<file path="config.mk">
export PLATFORM = ihp-sg13g2
export DESIGN_NAME = uart_mmio_core
export DESIGN_NICKNAME = d
export VERILOG_FILES = /design/src/rtl/uart_mmio_core.sv
export SDC_FILE = /design/constraint.sdc
export NUM_CORES = 1
export LEC_CHECK = 0
export CAP_MARGIN = 5
export CELL_PAD_IN_SITES_DETAIL_PLACEMENT = 1
export CELL_PAD_IN_SITES_GLOBAL_PLACEMENT = 2
export CORE_ASPECT_RATIO = 1.5
export CORE_MARGIN = 20
export CORE_UTILIZATION = 41
export CTS_CLUSTER_DIAMETER = 100
export DETAILED_ROUTE_END_ITERATION = 10
export DONT_BUFFER_PORTS = 1
export GPL_TIMING_DRIVEN = 0
export HOLD_SLACK_MARGIN = 0.02
export PLACE_DENSITY = 0.86
export RECOVER_POWER = 50
export SLEW_MARGIN = 20
export SYNTH_ARGS = -nofsm -noshare
export SYNTH_HDL_FRONTEND = slang
export SYNTH_SLANG_ARGS = --single-unit
</file>
<file path="constraint.sdc">
create_clock -name clk -period 1.55 [get_ports clk]
set_input_delay 0.155 -clock clk [delete_from_list [all_inputs] [get_ports clk]]
set_output_delay 0.155 -clock clk [all_outputs]
set_load 0.05 [all_outputs]
</file>
<file path="src/rtl/uart_mmio_core.sv">
// uart_mmio_core: UART peripheral behind the data path's memory-mapped UART window.
// Contains an oversample tick generator, a double-buffered 8N1 transmitter, and an
// oversampling receiver that feeds a first-word-fall-through RX FIFO.
// Optional build macro UART_PARITY_EN adds an even-parity bit on TX and checks it on RX.
//
// TX states       | meaning
// TX_IDLE         | line idle; holding byte moved to shifter, start waits for bit boundary
// TX_START        | driving the start bit (0)
// TX_DATA         | driving 8 data bits, LSB first
// TX_PARITY       | driving the even-parity bit (UART_PARITY_EN only)
// TX_STOP         | driving the stop bit (1); chains straight into the next start if holding is full
//
// RX states       | meaning
// RX_IDLE         | waiting for a high-to-low edge on the synchronised line
// RX_START        | confirming the start bit at mid-bit; a high sample is a false start
// RX_DATA         | sampling 8 data bits at mid-bit, LSB first
// RX_PARITY       | sampling and checking the parity bit (UART_PARITY_EN only)
// RX_STOP         | sampling the stop bit; push on 1, framing error on 0
module uart_mmio_core #(
  parameter int CLK_FREQ   = 100000000,
  parameter int BAUD       = 115200,
  parameter int OVERSAMPLE = 16,
  parameter int RX_DEPTH   = 4
) (
  input  logic       clk,
  input  logic       rst,
  input  logic [7:0] tx_data,
  input  logic       tx_we,
  output logic       tx_busy,
  input  logic       rx_re,
  output logic [7:0] rx_data,
  output logic       rx_valid,
  output logic       rx_frame_err,
  output logic       rx_overrun,
  input  logic       err_clr,
  input  logic       rxd,
  output logic       txd
);

  localparam int OS_RATE = BAUD * OVERSAMPLE;
  localparam int DIV_RAW = (CLK_FREQ + OS_RATE / 2) / OS_RATE;
  localparam int DIV     = (DIV_RAW < 1) ? 1 : DIV_RAW;
  localparam int DIV_W   = (DIV > 1) ? $clog2(DIV) : 1;
  localparam int PH_W    = $clog2(OVERSAMPLE);
  localparam int PTR_W   = $clog2(RX_DEPTH);
  localparam int CNT_W   = PTR_W + 1;

  localparam logic [DIV_W-1:0] DIV_LOAD = DIV_W'(DIV - 1);
  localparam logic [PH_W-1:0]  PH_LAST  = PH_W'(OVERSAMPLE - 1);
  localparam logic [PH_W-1:0]  PH_MID   = PH_W'(OVERSAMPLE / 2);
  localparam logic [CNT_W-1:0] CNT_FULL = CNT_W'(RX_DEPTH);

  typedef enum logic [2:0] {
    TX_IDLE,
    TX_START,
    TX_DATA,
`ifdef UART_PARITY_EN
    TX_PARITY,
`endif
    TX_STOP
  } tx_state_t;

  typedef enum logic [2:0] {
    RX_IDLE,
    RX_START,
    RX_DATA,
`ifdef UART_PARITY_EN
    RX_PARITY,
`endif
    RX_STOP
  } rx_state_t;

  // ---------------------------------------------------------------- tick generator
  logic [DIV_W-1:0] div_cnt;
  logic             os_tick;

  assign os_tick = (div_cnt == '0);

  // Down-counter reloads on terminal count, giving a 1-cycle os_tick every DIV clocks
  always_ff @(posedge clk or posedge rst) begin
    if (rst) div_cnt <= DIV_LOAD;
    else if (os_tick) div_cnt <= DIV_LOAD;
    else div_cnt <= div_cnt - 1'b1;
  end

  // ---------------------------------------------------------------- transmitter
  tx_state_t       tx_state;
  logic [PH_W-1:0] tx_phase;
  logic            tx_bound;
  logic [7:0]      hold;
  logic            hold_valid;
  logic [7:0]      shifter;
  logic            tx_pend;
  logic [2:0]      tx_bit;
`ifdef UART_PARITY_EN
  logic            tx_par;
`endif

  assign tx_bound = os_tick && (tx_phase == PH_LAST);
  assign tx_busy  = hold_valid;

  // Free-running TX phase; its wrap marks every bit boundary on the line
  always_ff @(posedge clk or posedge rst) begin
    if (rst) tx_phase <= '0;
    else if (os_tick) tx_phase <= (tx_phase == PH_LAST) ? '0 : tx_phase + 1'b1;
  end

  // Holding register plus shift FSM; txd is registered so reset forces it high at once
  always_ff @(posedge clk or posedge rst) begin
    if (rst) begin
      tx_state   <= TX_IDLE;
      txd        <= 1'b1;
      hold       <= '0;
      hold_valid <= 1'b0;
      shifter    <= '0;
      tx_pend    <= 1'b0;
      tx_bit     <= '0;
`ifdef UART_PARITY_EN
      tx_par     <= 1'b0;
`endif
    end else begin
      if (tx_we && !hold_valid) begin
        hold       <= tx_data;
        hold_valid <= 1'b1;
      end
      case (tx_state)
        TX_IDLE: begin
          txd <= 1'b1;
          if (tx_pend) begin
            if (tx_bound) begin
              tx_state <= TX_START;
              txd      <= 1'b0;
              tx_pend  <= 1'b0;
            end
          end else if (hold_valid) begin
            shifter    <= hold;
            tx_pend    <= 1'b1;
            hold_valid <= 1'b0;
`ifdef UART_PARITY_EN
            tx_par     <= ^hold;
`endif
          end
        end
        TX_START: begin
          if (tx_bound) begin
            tx_state <= TX_DATA;
            txd      <= shifter[0];
            shifter  <= {1'b0, shifter[7:1]};
            tx_bit   <= '0;
          end
        end
        TX_DATA: begin
          if (tx_bound) begin
            if (tx_bit == 3'd7) begin
`ifdef UART_PARITY_EN
              tx_state <= TX_PARITY;
              txd      <= tx_par;
`else
              tx_state <= TX_STOP;
              txd      <= 1'b1;
`endif
            end else begin
              tx_bit  <= tx_bit + 1'b1;
              txd     <= shifter[0];
              shifter <= {1'b0, shifter[7:1]};
            end
          end
        end
`ifdef UART_PARITY_EN
        TX_PARITY: begin
          if (tx_bound) begin
            tx_state <= TX_STOP;
            txd      <= 1'b1;
          end
        end
`endif
        TX_STOP: begin
          if (tx_bound) begin
            if (hold_valid) begin
              // Chain the next byte directly so there is no idle gap
              tx_state   <= TX_START;
              txd        <= 1'b0;
              shifter    <= hold;
              hold_valid <= 1'b0;
`ifdef UART_PARITY_EN
              tx_par     <= ^hold;
`endif
            end else begin
              tx_state <= TX_IDLE;
              txd      <= 1'b1;
            end
          end
        end
        default: begin
          tx_state <= TX_IDLE;
          txd      <= 1'b1;
        end
      endcase
    end
  end

  // ---------------------------------------------------------------- receiver
  logic [1:0]      rx_sync;
  logic            rx_s;
  logic            rx_prev;
  rx_state_t       rx_state;
  logic [PH_W-1:0] rx_phase;
  logic [2:0]      rx_bit;
  logic [7:0]      rx_shift;
  logic            rx_sample;
  logic            rx_stop_hit;
  logic            rx_push;
  logic            ferr_set;
`ifdef UART_PARITY_EN
  logic            rx_par_ok;
`endif

  assign rx_s        = rx_sync[1];
  assign rx_sample   = os_tick && (rx_phase == PH_MID);
  assign rx_stop_hit = (rx_state == RX_STOP) && rx_sample;
`ifdef UART_PARITY_EN
  assign rx_push  = rx_stop_hit && rx_s && rx_par_ok;
  assign ferr_set = rx_stop_hit && !(rx_s && rx_par_ok);
`else
  assign rx_push  = rx_stop_hit && rx_s;
  assign ferr_set = rx_stop_hit && !rx_s;
`endif

  // Two-flop synchroniser plus one delayed copy for falling-edge detection
  always_ff @(posedge clk or posedge rst) begin
    if (rst) begin
      rx_sync <= 2'b11;
      rx_prev <= 1'b1;
    end else begin
      rx_sync <= {rx_sync[0], rxd};
      rx_prev <= rx_sync[1];
    end
  end

  // RX FSM: phase restarts on the start edge so every sample lands at mid-bit
  always_ff @(posedge clk or posedge rst) begin
    if (rst) begin
      rx_state  <= RX_IDLE;
      rx_phase  <= '0;
      rx_bit    <= '0;
      rx_shift  <= '0;
`ifdef UART_PARITY_EN
      rx_par_ok <= 1'b1;
`endif
    end else begin
      if (rx_state == RX_IDLE && rx_prev && !rx_s) rx_phase <= '0;
      else if (os_tick) rx_phase <= (rx_phase == PH_LAST) ? '0 : rx_phase + 1'b1;
      case (rx_state)
        RX_IDLE: begin
          if (rx_prev && !rx_s) rx_state <= RX_START;
        end
        RX_START: begin
          if (rx_sample) begin
            if (rx_s) rx_state <= RX_IDLE;
            else begin
              rx_state <= RX_DATA;
              rx_bit   <= '0;
            end
          end
        end
        RX_DATA: begin
          if (rx_sample) begin
            rx_shift <= {rx_s, rx_shift[7:1]};
            if (rx_bit == 3'd7) begin
`ifdef UART_PARITY_EN
              rx_state <= RX_PARITY;
`else
              rx_state <= RX_STOP;
`endif
            end else begin
              rx_bit <= rx_bit + 1'b1;
            end
          end
        end
`ifdef UART_PARITY_EN
        RX_PARITY: begin
          if (rx_sample) begin
            rx_par_ok <= (rx_s == ^rx_shift);
            rx_state  <= RX_STOP;
          end
        end
`endif
        RX_STOP: begin
          if (rx_sample) rx_state <= RX_IDLE;
        end
        default: rx_state <= RX_IDLE;
      endcase
    end
  end

  // ---------------------------------------------------------------- RX FIFO
  logic [7:0]       mem [RX_DEPTH];
  logic [PTR_W-1:0] wr_ptr;
  logic [PTR_W-1:0] rd_ptr;
  logic [CNT_W-1:0] count;
  logic             full;
  logic             pop;
  logic             wr_en;
  logic             ovr_set;

  assign rx_valid = (count != '0);
  assign full     = (count == CNT_FULL);
  assign pop      = rx_re && rx_valid;
  assign wr_en    = rx_push && (!full || pop);
  assign ovr_set  = rx_push && full && !pop;
  assign rx_data  = rx_valid ? mem[rd_ptr] : 8'h00;

  // Storage array; on push+pop at full the new byte lands in the slot being vacated
  always_ff @(posedge clk) begin
    if (wr_en) mem[wr_ptr] <= rx_shift;
  end

  // Pointers wrap naturally at the power-of-two depth; count tracks occupancy
  always_ff @(posedge clk or posedge rst) begin
    if (rst) begin
      wr_ptr <= '0;
      rd_ptr <= '0;
      count  <= '0;
    end else begin
      if (wr_en) wr_ptr <= wr_ptr + 1'b1;
      if (pop) rd_ptr <= rd_ptr + 1'b1;
      case ({wr_en, pop})
        2'b10:   count <= count + 1'b1;
        2'b01:   count <= count - 1'b1;
        default: count <= count;
      endcase
    end
  end

  // Sticky error flags; a set event in the same cycle beats err_clr
  always_ff @(posedge clk or posedge rst) begin
    if (rst) begin
      rx_frame_err <= 1'b0;
      rx_overrun   <= 1'b0;
    end else begin
      if (ferr_set) rx_frame_err <= 1'b1;
      else if (err_clr) rx_frame_err <= 1'b0;
      if (ovr_set) rx_overrun <= 1'b1;
      else if (err_clr) rx_overrun <= 1'b0;
    end
  end

endmodule

</file>
<file path="ihp-sg13g2_excerpts/config.mk">
# From ihp-sg13g2/config.mk (excerpt)
# The design's config.mk overrides what is set with ?=.
export DONT_USE_CELLS += \
sg13g2_lgcp_1 \
sg13g2_sighold \
sg13g2_slgcp_1 \
sg13g2_dfrbp_2
export IO_PLACER_V ?= Metal2
export IO_PLACER_H ?= Metal3
export MIN_ROUTING_LAYER    ?= Metal2
export MAX_ROUTING_LAYER    ?= Metal5
</file>
<file path="ihp-sg13g2_excerpts/tech.lef">
# From ihp-sg13g2/lef/sg13g2_tech.lef (excerpt)
LAYER Metal2
  TYPE ROUTING ;
  DIRECTION VERTICAL ;
  PITCH 0.48 ;
  WIDTH 0.20 ;
END Metal2
LAYER Metal3
  TYPE ROUTING ;
  DIRECTION HORIZONTAL ;
  PITCH 0.42 ;
  WIDTH 0.20 ;
END Metal3
LAYER Metal4
  TYPE ROUTING ;
  DIRECTION VERTICAL ;
  PITCH 0.48 ;
  WIDTH 0.20 ;
END Metal4
LAYER Metal5
  TYPE ROUTING ;
  DIRECTION HORIZONTAL ;
  PITCH 0.42 ;
  WIDTH 0.20 ;
END Metal5
# From ihp-sg13g2/lef/sg13g2_stdcell.lef (excerpt)
SITE CoreSite
  CLASS CORE ;
  SIZE 0.48 BY 3.78 ;
END CoreSite
</file>
<file path="ihp-sg13g2_excerpts/setRC.tcl">
# From ihp-sg13g2/setRC.tcl (excerpt)
# kohm/um and pF/um, for estimates until the routed wires are extracted.
set_layer_rc -layer Metal2 -resistance 2.53519E-03 -capacitance 1.69121E-04
set_layer_rc -layer Metal3 -resistance 1.54329E-03 -capacitance 1.82832E-04
set_layer_rc -layer Metal4 -resistance 6.31424E-04 -capacitance 1.66454E-04
set_layer_rc -layer Metal5 -resistance 6.84051E-04 -capacitance 8.57431E-05
set_wire_rc -signal -resistance 2.07259E-03 -capacitance 1.73072E-04
set_wire_rc -clock -resistance 2.48603E-03 -capacitance 1.44812E-04
</file>
<file path="ihp-sg13g2_excerpts/cells.lib">
/* Excerpt of the cell library that the flow read, with its values unchanged. It holds, for a
   selection of cell families, the type with the most instances after synthesis of run 1. Some cells
   of the worst setup path after layout of run 1 are included. Delay tables are given for some arcs
   of that path, cut to the rows and columns near its slews and loads. Where several tables fit an
   arc's edges, the slowest sets its delay; tables that set no delay on this path are left out.
   Further tables are examples, with their first few index points only. Everything else is left out.
   */
/* ihp-sg13g2/lib/sg13g2_stdcell_typ_1p20V_25C.lib */
library (sg13g2_stdcell_typ_1p20V_25C) {
  delay_model : table_lookup;
  capacitive_load_unit (1,pf);
  leakage_power_unit : "1pW";
  time_unit : "1ns";
  voltage_unit : "1V";
  nom_temperature : 25;
  nom_voltage : 1.2;
  operating_conditions (sg13g2_stdcell_typ_1p20V_25C) {
    process : 1;
    temperature : 25;
    voltage : 1.2;
  }
  lu_table_template (TIMING_DELAY_7x7ds1) {
    variable_1 : input_net_transition;
    variable_2 : total_output_net_capacitance;
  }
  power_lut_template (passive_POWER_7x1ds1) {
    variable_1 : input_transition_time;
  }
  cell (sg13g2_and3_1) {
    area : 12.7008;
    pin (X) {
      direction : "output";
      function : "(A*B*C)";
      timing () {
        related_pin : "C";
        timing_sense : positive_unate;
        timing_type : combinational;
        cell_rise (TIMING_DELAY_7x7ds1) {
          index_1 ("0.0186, 0.0966");
          index_2 ("0.001, 0.0234");
          values ( \
            "0.102966, 0.178324", \
            "0.132, 0.208011" \
          );
        }
      }
    }
    pin (A) {
      direction : "input";
      capacitance : 0.00253572;
    }
    pin (B) {
      direction : "input";
      capacitance : 0.00251441;
    }
    pin (C) {
      direction : "input";
      capacitance : 0.00252248;
    }
  }
  cell (sg13g2_dfrbpq_1) {
    area : 48.9888;
    cell_leakage_power : 510.516;
    pin (Q) {
      direction : "output";
      function : "IQ";
    }
    pin (CLK) {
      direction : "input";
      capacitance : 0.00276968;
      internal_power () {
        rise_power (passive_POWER_7x1ds1) {
          index_1 ("0.0186, 0.0966, 0.174");
          values ( \
            "0.0110468, 0.0106605, 0.0106869" \
          );
        }
      }
    }
    pin (D) {
      direction : "input";
      capacitance : 0.00141962;
    }
    pin (RESET_B) {
      direction : "input";
      capacitance : 0.00508666;
    }
    ff (IQ,IQN) {
      clear : "RESET_B'";
      clocked_on : "CLK";
      next_state : "D";
    }
  }
  cell (sg13g2_mux2_1) {
    area : 18.144;
    cell_leakage_power : 246.339;
    pin (X) {
      direction : "output";
      function : "(!S*A0)+(S*A1)";
      timing () {
        related_pin : "S";
        timing_sense : negative_unate;
        timing_type : combinational;
        when : "(A0 * !A1)";
        cell_fall (TIMING_DELAY_7x7ds1) {
          index_1 ("0.0186, 0.0966");
          index_2 ("0.001, 0.0234");
          values ( \
            "0.138607, 0.204684", \
            "0.171992, 0.237997" \
          );
        }
      }
    }
    pin (A0) {
      direction : "input";
      capacitance : 0.00278055;
    }
    pin (A1) {
      direction : "input";
      capacitance : 0.00288461;
    }
    pin (S) {
      direction : "input";
      capacitance : 0.00505031;
    }
  }
  cell (sg13g2_nand2_1) {
    area : 7.2576;
    cell_leakage_power : 81.2456;
    pin (Y) {
      direction : "output";
      function : "!(A*B)";
    }
    pin (A) {
      direction : "input";
      capacitance : 0.00288593;
    }
    pin (B) {
      direction : "input";
      capacitance : 0.00297812;
    }
  }
  cell (sg13g2_nand2b_2) {
    area : 14.5152;
    pin (Y) {
      direction : "output";
      function : "!(!A_N*B)";
      timing () {
        related_pin : "A_N";
        timing_sense : positive_unate;
        timing_type : combinational;
        cell_fall (TIMING_DELAY_7x7ds1) {
          index_1 ("0.0186, 0.0966");
          index_2 ("0.001, 0.0468");
          values ( \
            "0.0842136, 0.188233", \
            "0.122387, 0.226631" \
          );
        }
      }
    }
    pin (A_N) {
      direction : "input";
      capacitance : 0.00219968;
    }
    pin (B) {
      direction : "input";
      capacitance : 0.00561566;
    }
  }
  cell (sg13g2_nor2b_1) {
    area : 9.072;
    cell_leakage_power : 130.258;
    pin (Y) {
      direction : "output";
      function : "!(A+!B_N)";
    }
    pin (A) {
      direction : "input";
      capacitance : 0.00292348;
    }
    pin (B_N) {
      direction : "input";
      capacitance : 0.00226593;
    }
  }
  cell (sg13g2_o21ai_1) {
    area : 9.072;
    cell_leakage_power : 126.64;
    pin (Y) {
      direction : "output";
      function : "!((A1+A2)*B1)";
    }
    pin (A1) {
      direction : "input";
      capacitance : 0.00337155;
    }
    pin (A2) {
      direction : "input";
      capacitance : 0.0033406;
    }
    pin (B1) {
      direction : "input";
      capacitance : 0.00320963;
    }
  }
  cell (sg13g2_or3_1) {
    area : 12.7008;
    pin (X) {
      direction : "output";
      function : "(A+B+C)";
      timing () {
        related_pin : "A";
        timing_sense : positive_unate;
        timing_type : combinational;
        cell_fall (TIMING_DELAY_7x7ds1) {
          index_1 ("0.0966, 0.174, 0.3294");
          index_2 ("0.001, 0.0234");
          values ( \
            "0.159973, 0.235072", \
            "0.178827, 0.255109", \
            "0.206622, 0.286128" \
          );
        }
      }
    }
    pin (A) {
      direction : "input";
      capacitance : 0.00259423;
    }
    pin (B) {
      direction : "input";
      capacitance : 0.00252763;
    }
    pin (C) {
      direction : "input";
      capacitance : 0.00240308;
    }
  }
}
</file>
Yosys cells after proc, flatten, opt, wreduce, memory -nomap -nowiden. Memory sizes are Yosys's and may differ from the RTL's. Cells that the tools add are included.

Register bits: 65. Memory bits (writable): 32. Input port bits: 14. Output and inout port bits: 13. Logic and storage cells: 153. Memories kept: 1.

Memory list: mem (words 4, width 8, rd ports 1, clocked after Yosys merged registers in 0, wr ports 1, RTL line 297) `logic [7:0] mem [RX_DEPTH];`.

Add/sub/neg operators: 9. Equal/unequal tests: 29. Muxes and demuxes: 58. Reduce and logical (&&, ||, !) cells: 36.

Operator list (number): 8-bit two-way mux (7); 3-bit two-way mux (18); 8-bit one-hot mux with 4 select lines (1); 2-bit inequality test (second input constant) (14); 3-bit one-hot mux with 4 select lines (2); 1-bit two-way mux (19); 3-bit one-hot mux with 2 select lines (3); 4-bit two-way mux (4); 1-bit logical AND (13); 3-bit by 2-bit equality test with 1-bit output (second input constant) (4); 4-bit equality test (second input constant) (3); 6-bit AND reduction (2); 2-bit nonzero test (6); 5-bit AND reduction (2); 3-bit by 1-bit adder with 3-bit output (second input constant) (3); 3-bit equality test (second input constant) (3); 4-bit by 1-bit adder with 4-bit output (second input constant) (2); 3-bit by 1-bit equality test with 1-bit output (second input constant) (2); 3-bit zero test (2); 6-bit zero test (1); 6-bit two-way mux (1); 6-bit by 1-bit subtractor with 6-bit output (second input constant) (1); 2-bit by 1-bit adder with 2-bit output (second input constant) (2); 1-bit zero test (4); 13 further kinds (13).

Logic depth before layout (Yosys ltp). Gate-level depths: netlist of run 1.

Word-level depth: 7. Depth in mapped cells: 7. Gate-level depth less buffers: 5.

Worst setup path before layout of run 1. OpenSTA, ideal clock, no wires.

Path type: flip-flop to flip-flop. Start point: reg div_cnt[1]. End point: mem mem[2][1]. Library setup time: 0.122 ns. Arrival: 1.211 ns. Required time: 1.428 ns. Slack: 0.217 ns. Stages on the path, launching flop included: 8. Path buffers: 2. Period minus slack after synthesis: 1.333 ns. Cell sequence: dfrbpq_1 nand2b_2 or3_1 buf_4 nor4_2 and3_1 buf_8 mux2_1.

Longest elaborated chain between the ends: 7.

Ends and longest elaborated chain: from (decl) (RTL line 74) `logic [DIV_W-1:0] div_cnt;`; from (signal assigned) (RTL line 83) `else div_cnt <= div_cnt - 1'b1;`; 6-bit zero test (RTL line 77) `assign os_tick = (div_cnt == '0);`; 1-bit logical AND (RTL line 219) `assign rx_sample = os_tick && (rx_phase == PH_MID);`; 1-bit logical AND (RTL line 220) `assign rx_stop_hit = (rx_state == RX_STOP) && rx_sample;`; 1-bit logical AND (RTL line 225) `assign rx_push = rx_stop_hit && rx_s;`; 1-bit logical AND (RTL line 309) `assign wr_en = rx_push && (!full || pop);`; 1-bit two-way mux (RTL line 315) `if (wr_en) mem[wr_ptr] <= rx_shift;`; 1-bit two-way mux (not written as such) (RTL line 315); to (decl) (RTL line 297).

Every way passes these cells.

Final worst setup path of run 1.
Start point: reg div_cnt[1]. End point: mem mem[2][4].

Same word-level chain as after synthesis.

The excerpt's cells in the synthesized netlist of run 1.
Cells by type: dfrbpq_1 (number 95, area of all instances 4653.9 sq um); mux2_1 (number 63, area of all instances 1143.1 sq um); nand2_1 (number 20, area of all instances 145.2 sq um); o21ai_1 (number 18, area of all instances 163.3 sq um); nor2b_1 (number 15, area of all instances 136.1 sq um); and3_1 (number 3, area of all instances 38.1 sq um); or3_1 (number 2, area of all instances 25.4 sq um); nand2b_2 (number 1, area of all instances 14.5 sq um); other types (24) (number 138, area of all instances 1607.4 sq um); all cells (number 355, area of all instances 7927.0 sq um).

Worst setup path after layout of run 1, arc by arc. Extracted parasitics: loads include the wires, and delays are computed at the effective capacitance, not at the whole load.

Path type: flip-flop to flip-flop. Launch clock arrival: 0.2919 ns.

Arcs: dfrbpq_1 (arc CLK to Q, edge in and out rise to fall, input wire delay 0.0000 ns, slew at the input 0.0280 ns, fanout 3, load capacitance 0.0098 pF, cell delay 0.1803 ns); nand2b_2 (arc A_N to Y, edge in and out fall to fall, input wire delay 0.0001 ns, slew at the input 0.0386 ns, fanout 5, load capacitance 0.0315 pF, cell delay 0.1629 ns); or3_1 (arc A to X, edge in and out fall to fall, input wire delay 0.0005 ns, slew at the input 0.1091 ns, fanout 1, load capacitance 0.0056 pF, cell delay 0.1785 ns); buf_4 (arc A to X, edge in and out fall to fall, input wire delay 0.0000 ns, slew at the input 0.0411 ns, fanout 5, load capacitance 0.0320 pF, cell delay 0.0946 ns); nor4_2 (arc C to Y, edge in and out fall to rise, input wire delay 0.0005 ns, slew at the input 0.0384 ns, fanout 2, load capacitance 0.0106 pF, cell delay 0.1551 ns); buf_2 (arc A to X, edge in and out rise to rise, input wire delay 0.0001 ns, slew at the input 0.1608 ns, fanout 6, load capacitance 0.0234 pF, cell delay 0.1488 ns); and3_1 (arc C to X, edge in and out rise to rise, input wire delay 0.0002 ns, slew at the input 0.0609 ns, fanout 1, load capacitance 0.0103 pF, cell delay 0.1502 ns); buf_8 (arc A to X, edge in and out rise to rise, input wire delay 0.0001 ns, slew at the input 0.0589 ns, fanout 8, load capacitance 0.0793 pF, cell delay 0.1049 ns); mux2_1 (arc S to X, edge in and out rise to fall, input wire delay 0.0032 ns, slew at the input 0.0526 ns, fanout 1, load capacitance 0.0076 pF, cell delay 0.1725 ns).

Arrival: 1.6447 ns. Required time: 1.7228 ns. Slack: 0.0780 ns.

==> results of run 1 <==
## flip-flops by register name, summed over array words and instances, names as in the netlist, 3 cells and up
name and count:
count 3, hold 8, rx_bit 3, rx_phase 4
shifter 8, tx_bit 3, mem 32, div_cnt 6
rx_shift 8, tx_phase 4
## worst max-delay path by stage
stage	depth (start not counted)	end	slack [ns]
6_report	8	mem[2][4]$_DFFE_PP_	0.08
5_1_grt	8	mem[2][4]$_DFFE_PP_	-0.01
4_1_cts	3	rx_valid	0.0008
3_5_place_dp	8	mem[1][2]$_DFFE_PP_	-0.13
3_3_place_gp	1	rx_overrun$_DFFE_PP0P_	-0.34
2_1_floorplan	1	count[0]$_DFFE_PP0P_	0.08
## what timing repair did
action | 4_1_cts | 5_1_grt
setup endpoints to repair | 19 | 43
hold buffers | 11 | 0
pin swaps | 1 | 0
setup buffers | 1 | 1
endpoints found under the hold margin | 12 | 0
resized for setup | 11 | 7
## cell families (layout without fill, tap and decap cells)
logic type | after synthesis | count (layout) | share of synthesized area
other cells | 1 | 32 | 0.000916
flops | 95 | 95 | 0.587
xor+xnor | 17 | 17 | 0.0311
compound gates | 40 | 40 | 0.0524
buf+inv | 28 | 78 | 0.0279
simple gates | 103 | 103 | 0.118
mux | 71 | 71 | 0.183
## area by class of cell
cell class | instances | share of cell area
tie cells | 32 | 0.0249
repair buffers | 32 | 0.0364
clock inverters | 1 | 0.000584
plain buffers | 13 | 0.0150
flip-flops and latches | 95 | 0.499
multi-input cells | 231 | 0.335
inverters | 15 | 0.00876
clock buffers | 17 | 0.0804
## through the flow
step / cells / power (W) / instance area (um^2) / hold WS (ns) / utilization
global route: 436 / 0.00693 / 9320 / 0.106 / 0.495
floorplan: 386 / 0.00435 / 8150 / 0.184 / -
finish: 436 / 0.00674 / 9320 / 0.0982 / 0.495
global placement: 386 / 0.00446 / 8150 / 0.188 / 0.433
CTS: 435 / 0.00679 / 9270 / 0.0778 / 0.492
detailed placement: 405 / 0.00450 / 8290 / 0.188 / 0.440
## metal layers
| layer | share of wire | wire, um |
|---|---|---|
| Metal3 | 0.36 | 4750 |
| Metal2 | 0.63 | 8160 |
| Metal5 | 0 | 0 |
| Metal4 | 0.0081 | 105 |
## worst max-delay path: stages, from the launching register on
cell and delay (ns):
dfrbpq_1 0.18, nand2b_2 0.16, or3_1 0.18, buf_4 0.09, nor4_2 0.16, buf_2 0.15, and3_1 0.15, buf_8 0.10
mux2_1 0.17
## synth_stat cells (5+ instances only)
| library cell | count |
|---|---|
| dfrbpq_1 | 95 |
| mux2_1 | 63 |
| nand2_1 | 20 |
| o21ai_1 | 18 |
| inv_1 | 15 |
| nor2b_1 | 15 |
| nor2_1 | 14 |
| nand3_1 | 13 |
| a21oi_1 | 9 |
| nand2b_1 | 9 |
| xnor2_1 | 9 |
| buf_1 | 8 |
| mux4_1 | 8 |
| nor3_1 | 8 |
| xor2_1 | 8 |
| a221oi_1 | 5 |
| and2_1 | 5 |
## where the power goes
group / internal (W) / total (W) / switching (W)
Clock: 0.00154 / 0.00226 / 0.000712
Sequential: 0.00365 / 0.00378 / 0.000123
Combinational: 0.000455 / 0.000707 / 0.000252
## layout by cell type (no fill, tap or decap), drive strengths merged, types with 3 or more instances in the layout
| cell | netlist | layout |
|---|---|---|
| nor3 | 8 | 8 |
| nor2 | 14 | 14 |
| o21ai | 18 | 18 |
| nor4 | 4 | 4 |
| a21oi | 10 | 10 |
| xor2 | 8 | 8 |
| a21o | 4 | 4 |
| a22oi | 3 | 3 |
| buf | 13 | 51 |
| a221oi | 5 | 5 |
| nand4 | 4 | 4 |
| dfrbpq | 95 | 95 |
| nor2b | 15 | 15 |
| nand2b | 10 | 10 |
| nand2 | 20 | 20 |
| nand3 | 13 | 13 |
| and2 | 5 | 5 |
| dlygate4sd3 | 0 | 11 |
| inv | 15 | 16 |
| mux4 | 8 | 8 |
| xnor2 | 9 | 9 |
| mux2 | 63 | 63 |
| tiehi | 1 | 32 |
| and3 | 3 | 3 |
==> results.txt, run 1 <==
----------------------------------------------------
[Outcome]
  Status ... finished, violations left
  Failing checks ... fanout limit

[Finish]
  Post-layout net count ... 451
  Layout cell share with drive strength beyond 1 ... 0.0986
  Diode insertion count for antenna repair ... 0
  Fill cell instance count of the final layout ... 1133
  Area overhead of the layout relative to synthesis ... 17.6%
  Area of the multi-input gates ... 3120 um^2
  Register area ... 4650 um^2

[STA]
  Final Critical Period ... 1.47 ns
  Clk_skew ... 0.00456 ns
  Count of final hold-check violations ... 0
  Post-route worst setup slack ... 0.0780 ns
  RSZ-0062 raised after global routing ... yes
  Actual slew at the worst max-slew pin ... 0.468 ns
  Headroom to the max-slew limit ... 0.814
  Final period utilization ... 0.950
  Number of slew-limit violations in the final report ... 0
  Final-report setup violation count ... 0
  Pins over their fanout limit ... 1
  Highest Clock Rate ... 0.679 GHz
  Sum of negative setup slack ... 0 ns

[Clock tree]
  TritonCTS clock tree ... built
  Number of levels the H-tree was split into ... 4
  Sink Count ... 95
  Clock tree buffer depth ... 2
  Latest clock arrival within the worst-skew pair ... 0.30 ns
  Num CTS Buffers ... 17
  Clock-pin transition on the worst setup and hold timing paths ... 0.03 ns
  Clock root cell ... buf_8

[Global route]
  Maximum number of pins on one net before global-route repair ... 17
  Number of antenna violations at the first check in global routing ... 0
  Total global routing overflow ... 0
  Vias in the first global route ... 3054
  Most crowded layer after global routing ... Metal2
  Metal4 Usage GRT ... 0.000842
  Global-route wire length before repair ... 20.7 mm
  Metal3 capacity usage during global routing ... 0.0770
  Global routing Metal2 resource utilization ... 0.162
  GRT Overall Usage ... 0.0574

[Yosys]
  Cell accounting for the most synthesized area ... dfrbpq_1
  Average size of a mapped cell ... 22.3 um^2
  Unique masters post-synth ... 32
  Yosys Warn Count ... 1
  Synth Register Bits ... 95
  Number of instances in the synthesized netlist ... 355
  Most instantiated flip-flop cell in the synthesis netlist ... dfrbpq_1
  Post-Syn Area ... 7930 um^2
  Largest cells by area after synthesis ... dfrbpq_1 (59%), mux2_1 (14%), mux4_1 (3.8%), o21ai_1 (2.1%), nand2_1 (1.8%)
  Fraction of synthesized cell area taken by the top area cell type ... 0.587
  Seq/Total Area, Yosys ... 0.587

[Setup path]
  Worst Setup End Kind ... flop
  Launch instance of the worst register-to-register path ... div_cnt[1]$_DFF_PP0_
  Startpoint type of the worst setup path ... flop
  Count of cells along the worst register-to-register path ... 8
  Arrival time of the worst setup path ... 1.64 ns
  R2r endpoint ... mem[2][4]$_DFFE_PP_
  Maximum fanout count along the critical path ... 8
  Register-to-register path setup slack ... 0.08 ns
  Required arrival time at the worst endpoint ... 1.72 ns
  Launching element of the worst setup path ... div_cnt[1]$_DFF_PP0_
  Worst Setup Path Type ... reg -> reg

[Route]
  Drc violations ... 0
  Drt pass-1 iters ... 4
  Routed Wire Length ... 13.0 mm
  Wirelength per Cell ... 29.9 um
  Average vias per placed instance ... 6.38
  ANT nets after route ... 0
  Initial drt markers ... 108
  Routed via count ... 2780

[Die]
  Core box area ... 18800 um^2
  Floorplan die height ... 210 um
  Number of standard-cell rows in the floorplan ... 44
  Boundary pin count ... 27
  Die Area ... 32300 um^2
  Number of tap cells added at floorplan ... 0
  Die X-Extent ... 154 um
  Initial Utilization ... 0.421

[Min path]
  Hold Path End ... count[1]$_DFFE_PP0P_
  Path type of the worst min-delay path ... in -> reg
  Number of instances on the worst hold path ... 3
  Hold path startpoint ... rx_re

[Pwr]
  Static Leak ... 626 nW
  Pwr/cell area ... 723 nW/um^2
  Worst IR drop on VDD ... 8.24 mV

[Place]
  Post-place setup slack ... -0.134 ns
  Port Buf Inserts ... 0
  Routability cong. ... 0.478
  Dpl hpwl ... 9.28 mm

[Job]
  Max-cap violation count ... 0

----------------------------------------------------
No activity file was read; power rests on OpenSTA's default activity.
==> run 2: changes to the inputs <==
--- a/config.mk
+++ b/config.mk
@@ -5,12 +5,13 @@
 export SDC_FILE = /design/constraint.sdc
 export NUM_CORES = 1
 export LEC_CHECK = 0
+export ABC_AREA = 1
 export CAP_MARGIN = 5
 export CELL_PAD_IN_SITES_DETAIL_PLACEMENT = 1
 export CELL_PAD_IN_SITES_GLOBAL_PLACEMENT = 2
 export CORE_ASPECT_RATIO = 1.5
 export CORE_MARGIN = 20
-export CORE_UTILIZATION = 41
+export CORE_UTILIZATION = 38
 export CTS_CLUSTER_DIAMETER = 100
 export DETAILED_ROUTE_END_ITERATION = 10
 export DONT_BUFFER_PORTS = 1
==> results.txt, run 2 <==
----------------------------------------------------
[Yosys]
  Synth Register Bits ... 95 (unchanged)
  Most instantiated flip-flop cell in the synthesis netlist ... dfrbpq_1
  Fraction of synthesized cell area taken by the top area cell type ... 0.588 (+0.000673)
  Seq/Total Area, Yosys ... 0.588 (+0.000673)
  Yosys Warn Count ... 1 (unchanged)
  Unique masters post-synth ... 31 (-3.1%)
  Average size of a mapped cell ... 16.7 um^2 (-25%)
  Cell accounting for the most synthesized area ... dfrbpq_1
  Most frequently used cell type in the post-synthesis netlist ... dfrbpq_1
  Top cells by count, synth ... dfrbpq_1 (95), o21ai_1 (80), nand2_1 (73), inv_1 (63), a21oi_1 (39)
  Largest cells by area after synthesis ... dfrbpq_1 (59%), o21ai_1 (9.2%), nand2_1 (6.7%), a21oi_1 (4.5%), inv_1 (4.3%)
  Number of instances in the synthesized netlist ... 475 (+34%)
  Post-Syn Area ... 7920 um^2 (-0.11%)

[Finish]
  Most common cell after layout, fill and taps aside ... dfrbpq_1
  Layout cell share with drive strength beyond 1 ... 0.183 (+0.0844)
  Fill cell instance count of the final layout ... 1347 (+19%)
  Number of flip-flops in the largest register ... 32 (unchanged)
  Diode insertion count for antenna repair ... 0 (unchanged)
  Post-layout net count ... 638 (+41%)
  Post-layout utilization of the core ... 0.506 (+0.0112)
  Top register by number of flip-flops ... mem
  Post-Layout Cell Count ... 623 (+43%)
  Leading cell types in the layout, fill and taps excluded ... dfrbpq_1 (92), o21ai_1 (80), inv_1 (62), buf_1 (61), nand2_1 (54)
  Area overhead of the layout relative to synthesis ... 30.6%

[Die]
  Boundary pin count ... 27 (unchanged)
  Number of tap cells added at floorplan ... 0 (unchanged)
  Die X-Extent ... 158 um (+2.8%)
  Floorplan die height ... 217 um (+3.1%)
  Core box area ... 20400 um^2 (+8.5%)
  Die Area ... 34200 um^2 (+6.0%)
  Number of standard-cell rows in the floorplan ... 46 (+4.5%)
  Initial Utilization ... 0.387 (-0.0335)

[Global route]
  Global-route wire length before repair ... 25.1 mm (+22%)
  Maximum number of pins on one net before global-route repair ... 17 (unchanged)
  GRT Overall Usage ... 0.0658 (+0.00834)
  Vias in the first global route ... 3731 (+22%)
  Total global routing overflow ... 0 (unchanged)
  Number of antenna violations at the first check in global routing ... 0 (unchanged)

[STA]
  Final Critical Period ... 1.60 ns (+0.131 ns)
  Count of final hold-check violations ... 0 (unchanged)
  Clk_skew ... 0.00444 ns (-0.000117 ns)
  Actual slew at the worst max-slew pin ... 0.523 ns (+0.0554 ns)
  Post-route worst setup slack ... -0.0533 ns (-0.131 ns)
  RSZ-0062 raised after global routing ... yes
  Pins over their fanout limit ... 1 (unchanged)
  Headroom to the max-slew limit ... 0.791 (-0.0221)
  Highest Clock Rate ... 0.624 GHz (-8.2%)
  Number of slew-limit violations in the final report ... 0 (unchanged)
  Final period utilization ... 1.03 (+0.0847)
  Final-report setup violation count ... 26 (+26)

[Place]
  Port Buf Inserts ... 0 (unchanged)
  Routability cong. ... 0.481 (+0.80%)
  Placed cells ... 531 (+31%)
  Dpl hpwl ... 11.3 mm (+21%)

[Route]
  Wirelength per Cell ... 26.1 um (-13%)
  Drc violations ... 0 (unchanged)
  Routed via count ... 3623 (+30%)
  Routed Wire Length ... 16.3 mm (+25%)
  Average vias per placed instance ... 5.82 (-8.8%)
  Drt pass-1 iters ... 4 (unchanged)
  Initial drt markers ... 121 (+12%)
  ANT nets after route ... 0 (unchanged)

[Outcome]
  Status ... finished, violations left
  Failing checks ... fanout limit, setup timing

[Clock tree]
  Clock-pin transition on the worst setup and hold timing paths ... 0.03 ns (about the same)
  Number of levels the H-tree was split into ... 4 (unchanged)
  Latest clock arrival within the worst-skew pair ... 0.29 ns (about the same)
  Num CTS Buffers ... 17 (unchanged)
  Clock tree buffer depth ... 2 (unchanged)
  Clock root cell ... buf_8
  Sink Count ... 95 (unchanged)
  TritonCTS clock tree ... built

[Setup path]
  Maximum fanout count along the critical path ... 8 (unchanged)
  Arrival time of the worst setup path ... 1.77 ns (+0.13 ns)
  Worst Setup Path Type ... reg -> reg
  Worst Setup End Kind ... flop
  Required arrival time at the worst endpoint ... 1.71 ns (about the same)
  Crit path cell chain ... nand3_1, nor3_2, buf_2, nand4_1, nor3_2, buf_2, nand2_2, nor2_2, buf_8, buf_16, nand2_2, o21ai_1
  Library cell contributing the largest single delay on the critical path ... dfrbpq_1
  Startpoint type of the worst setup path ... flop
  Slowest cell delay on critical path ... 0.21 ns (+0.03 ns)

[Pwr]
  Pwr/cell area ... 663 nW/um^2 (-8.3%)
  Static Leak ... 646 nW (+3.3%)
  Worst IR drop on VDD ... 15.6 mV (+90%)

[Min path]
  Path type of the worst min-delay path ... in -> reg

[Job]
  Max-cap violation count ... 0 (unchanged)

----------------------------------------------------
-- run 2: layout make-up --
cell class / count / area, um^2 / area share
clock buffer: 17 / 749 / 0.0724
tie: 32 / 232 / 0.0225
timing repair buffer: 101 / 1280 / 0.123
inverter: 65 / 368 / 0.0356
multi-input combinational: 297 / 2820 / 0.273
sequential: 95 / 4660 / 0.450
buffer: 15 / 229 / 0.0221
clock inverter: 1 / 5.44 / 0.000526
-- run 2: metal layers --
metal	track usage	wire [um]
Metal2	0.186	10200
Metal3	0.0854	5680
Metal4	0.00129	429
Metal5	0	0
-- run 2: what timing repair did --
item	in CTS	in global routing
resized for setup	55	50
hold endpoints to repair	11	0
hold buffers	10	0
pin swaps	13	27
setup buffers	45	27
setup endpoints to repair	76	68
-- run 2: kinds of logic (layout without fill, tap and decap cells) --
kind of cell | after synthesis | count (layout) | share of synthesized area
other cells | 1 | 32 | 0.000917
compound gates | 131 | 131 | 0.155
xor+xnor | 15 | 15 | 0.0275
flops | 95 | 95 | 0.588
mux | 1 | 1 | 0.00229
buf+inv | 82 | 199 | 0.0713
simple gates | 150 | 150 | 0.155
-- run 2: worst max-delay path: cells and delay by family (launching register included) --
kind | cells | cell delay, ns
DFF | 1 | 0.21
and+or+nand+nor | 7 | 0.80
buffers and inverters | 4 | 0.43
AOI/OAI and AO/OA | 1 | 0.04
-- run 2: metrics by stage --
stage	worst slack, ns	cell area (um^2)	total power, W	TNS (ns)	hold slack, ns
6_report	-0.0533	10300	0.00686	-0.489	0.0515
5_1_grt	-0.176	10300	0.00710	-6.72	0.0346
4_1_cts	-0.0501	9870	0.00690	-0.511	0.0439
3_5_place_dp	-0.515	8320	0.00454	-18.75	0.186
3_3_place_gp	-0.386	8140	0.00447	-28.73	0.186
2_1_floorplan	0.0829	8140	0.00428	0	0.184
-- run 2: worst paths after layout --
path | start | endpoint | slack (ns) | depth (start not counted)
max | div_cnt[2]$_DFF_PP1_ | mem[3][6]$_DFFE_PP_ | -0.05 | 12
min | rx_re | rx_overrun$_DFFE_PP0P_ | 0.05 | 3
max reg2reg | div_cnt[2]$_DFF_PP1_ | mem[3][6]$_DFFE_PP_ | -0.05 | 12
min reg2reg | rx_sync[0]$_DFF_PP1_ | rx_sync[1]$_DFF_PP1_ | 0.19 | 0
max in group asynchronous | rst | rx_sync[1]$_DFF_PP1_ | 0.83 | 4
min in group asynchronous | rst | tx_state[1]$_DFFE_PP0P_ | 0.16 | 2
-- run 2: power breakdown --
part           switching (W)  internal [W]  total, W
Clock               0.000726       0.00154   0.00227
Combinational       0.000773      0.000306   0.00108
Sequential         0.0000929       0.00342   0.00351
==> run 3: changes to the inputs <==
--- a/config.mk
+++ b/config.mk
@@ -17,7 +17,7 @@
 export DONT_BUFFER_PORTS = 1
 export GPL_TIMING_DRIVEN = 0
 export HOLD_SLACK_MARGIN = 0.02
-export PLACE_DENSITY = 0.86
+export PLACE_DENSITY_LB_ADDON = 0.1
 export RECOVER_POWER = 50
 export SLEW_MARGIN = 20
 export SYNTH_ARGS = -nofsm -noshare
==> results.txt, run 3 (same netlist as run 2, synthesis figures left out) <==
----------------------------------------------------
[Setup path]
  Launching element of the worst setup path ... div_cnt[1]$_DFF_PP0_
  R2r endpoint ... mem[2][0]$_DFFE_PP_
  Register-to-register path setup slack ... -0.03 ns (+0.03 ns)
  Maximum fanout count along the critical path ... 6 (-2)
  Worst Setup Path Type ... reg -> reg
  Arrival time of the worst setup path ... 1.75 ns (-0.02 ns)
  Worst Setup End Kind ... flop
  Count of cells along the worst register-to-register path ... 12 (unchanged)
  Required arrival time at the worst endpoint ... 1.72 ns (about the same)
  Startpoint type of the worst setup path ... flop
  Launch instance of the worst register-to-register path ... div_cnt[1]$_DFF_PP0_

[Finish]
  Fill cell instance count of the final layout ... 1358 (+0.82%)
  Post-Layout Cell Count ... 604 (-3.0%)
  Most common cell after layout, fill and taps aside ... dfrbpq_1
  Number of flip-flops in the largest register ... 32 (unchanged)
  Top register by number of flip-flops ... mem
  Post-layout utilization of the core ... 0.493 (-0.0124)
  Layout cell share with drive strength beyond 1 ... 0.137 (-0.0456)
  Register area ... 4660 um^2 (unchanged)
  Area of the multi-input gates ... 2770 um^2 (-2.1%)
  Leading cell types in the layout, fill and taps excluded ... dfrbpq_1 (92), o21ai_1 (80), nand2_1 (68), inv_1 (63), buf_1 (54)
  Total non-filler cell area in the finished layout ... 10100 um^2 (-2.5%)
  Diode insertion count for antenna repair ... 0 (unchanged)
  Post-layout net count ... 619 (-3.0%)
  Area overhead of the layout relative to synthesis ... 27.4%

[Min path]
  Hold path startpoint ... rx_re
  Path type of the worst min-delay path ... in -> reg
  Hold Path End ... rx_overrun$_DFFE_PP0P_
  Number of instances on the worst hold path ... 3 (unchanged)

[STA]
  RSZ-0062 raised after global routing ... yes
  Sum of negative setup slack ... -0.0993 ns (+0.390 ns)
  Final Critical Period ... 1.58 ns (-0.0251 ns)
  Count of final hold-check violations ... 0 (unchanged)
  Actual slew at the worst max-slew pin ... 0.491 ns (-0.0316 ns)
  Post-route worst setup slack ... -0.0282 ns (+0.0251 ns)
  Clk_skew ... 0.0114 ns (+0.00699 ns)
  Highest Clock Rate ... 0.634 GHz (+1.6%)
  Pins over their fanout limit ... 1 (unchanged)
  Minimum hold slack ... 0.0377 ns (-0.0138 ns)
  Number of slew-limit violations in the final report ... 0 (unchanged)
  Final period utilization ... 1.02 (-0.0162)
  Final-report setup violation count ... 6 (-77%)
  Headroom to the max-slew limit ... 0.804 (+0.0126)

[Place]
  Placed cells ... 529 (-0.38%)
  Port Buf Inserts ... 0 (unchanged)
  Routability cong. ... 0.490 (+1.9%)
  Dpl hpwl ... 11.0 mm (-2.3%)
  Placement-stage cell area ... 8310 um^2 (-0.17%)

[Die]
  Floorplan die height ... 217 um (unchanged)
  Die Area ... 34200 um^2 (unchanged)
  Boundary pin count ... 27 (unchanged)
  Core box area ... 20400 um^2 (unchanged)
  Die X-Extent ... 158 um (unchanged)
  Initial Utilization ... 0.387 (unchanged)
  Number of tap cells added at floorplan ... 0 (unchanged)
  Number of standard-cell rows in the floorplan ... 46 (unchanged)

[Route]
  Average vias per placed instance ... 5.68 (-2.3%)
  Wirelength per Cell ... 25.5 um (-2.2%)
  Routed length on Metal3 ... 5.37 mm (-5.4%)
  Drt pass-1 iters ... 4 (unchanged)
  Routed Wire Length ... 15.4 mm (-5.2%)
  Routed via count ... 3433 (-5.2%)
  Initial drt markers ... 142 (+17%)
  Metal4 Routed Length ... 245 um (-43%)
  Total routed wire length on the Metal2 layer ... 9.80 mm (-3.4%)
  ANT nets after route ... 0 (unchanged)
  Top layer reached by signal wires ... Metal4
  Drc violations ... 0 (unchanged)

[Clock tree]
  Num CTS Buffers ... 17 (unchanged)
  Clock tree buffer depth ... 2 (unchanged)
  Sink Count ... 95 (unchanged)
  Latest clock arrival within the worst-skew pair ... 0.30 ns (about the same)
  Clock root cell ... buf_8
  Clock-pin transition on the worst setup and hold timing paths ... 0.03 ns (about the same)
  Number of levels the H-tree was split into ... 4 (unchanged)
  TritonCTS clock tree ... built

[Global route]
  GRT Overall Usage ... 0.0631 (-0.00261)
  Vias in the first global route ... 3665 (-1.8%)
  Maximum number of pins on one net before global-route repair ... 17 (unchanged)
  Global-route wire length before repair ... 24.2 mm (-3.4%)
  Total global routing overflow ... 0 (unchanged)
  Number of antenna violations at the first check in global routing ... 0 (unchanged)

[Pwr]
  Net switching power ... 0.00158 W (-0.75%)
  Internal power ... 0.00527 W (about the same)
  Part of the power in combinational logic ... 0.154 (-0.003)
  Static Leak ... 667 nW (+3.1%)
  Worst IR drop on VDD ... 9.79 mV (-37%)
  Pwr/cell area ... 679 nW/um^2 (+2.4%)
  Clock power frac ... 0.334 (+0.003)
  Switching share of total power ... 0.231 (-0.00141)
  Flop pwr share ... 0.512 (about the same)

[Outcome]
  Status ... finished, violations left
  Failing checks ... fanout limit, setup timing

[Job]
  Max-cap violation count ... 0 (unchanged)

----------------------------------------------------
-- run 3: changes by cell type in the layout (fill, tap and decap cells not counted), moves of 3 or more --
cell	change
nor2_1	+3
buf_1	-7
nor2_2	-3
buf_8	-5
nand2_2	-14
buf_2	-8
nand2_1	+14
-- run 3: how the worst max path moves through the flow --
stage | to | slack [ns] | depth (start not counted)
global placement | rx_shift[5]$_DFFE_PP0P_ | -0.41 | 1
finish | mem[2][0]$_DFFE_PP_ | -0.03 | 12
CTS | rx_frame_err$_DFFE_PP0P_ | -0.11 | 18
floorplan | count[0]$_DFFE_PP0P_ | 0.08 | 1
global route | mem[2][3]$_DFFE_PP_ | -0.14 | 12
detailed placement | rx_shift[6]$_DFFE_PP0P_ | -0.54 | 12
-- run 3: through the flow --
step | worst slack, ns | power [W]
5_1_grt | -0.144 | 0.00710
4_1_cts | -0.106 | 0.00691
2_1_floorplan | 0.0829 | 0.00428
6_report | -0.0282 | 0.00685
3_5_place_dp | -0.537 | 0.00451
3_3_place_gp | -0.408 | 0.00447
-- run 3: repair_timing --
action,CTS,global route
setup endpoints to repair,74,69
setup buffers,38,18
cloned,0,0
hold buffers,11,0
hold endpoints to repair,12,0
gates resized for setup,45,31
pin swaps,18,13
-- run 3: worst max-delay path, stage by stage (launching register included) --
cell	delay, ns
dfrbpq_2	0.19
inv_4	0.03
nand3_1	0.13
nor3_2	0.13
nand4_1	0.18
buf_1	0.11
nor3_2	0.09
buf_2	0.12
nand3_1	0.11
buf_8	0.12
buf_16	0.07
buf_1	0.09
o21ai_1	0.09
-- run 3: power by group through the flow --
stage          logic, W  registers (W)  clock network, W
2_1_floorplan  0.000794        0.00348                 0
3_3_place_gp   0.000971        0.00350                 0
3_5_place_dp    0.00102        0.00349                 0
4_1_cts         0.00109        0.00349           0.00233
5_1_grt         0.00116        0.00352           0.00243
6_report        0.00106        0.00351           0.00229
-- run 3: area by class of cell --
| cell class | count | share of cell area |
|---|---|---|
| buffer | 15 | 0.0259 |
| sequential | 95 | 0.462 |
| inverter | 65 | 0.0363 |
| clock buffer | 17 | 0.0743 |
| clock inverter | 1 | 0.000539 |
| tie | 32 | 0.0230 |
| timing repair buffer | 82 | 0.104 |
| multi-input combinational | 297 | 0.274 |
-- run 3: metal layers --
metal / vias to the layer above / global-route usage
Metal1: 1848 / -
Metal2: 1540 / 0.176
Metal3: 45 / 0.0848
Metal4: 0 / 0
Metal5: - / 0
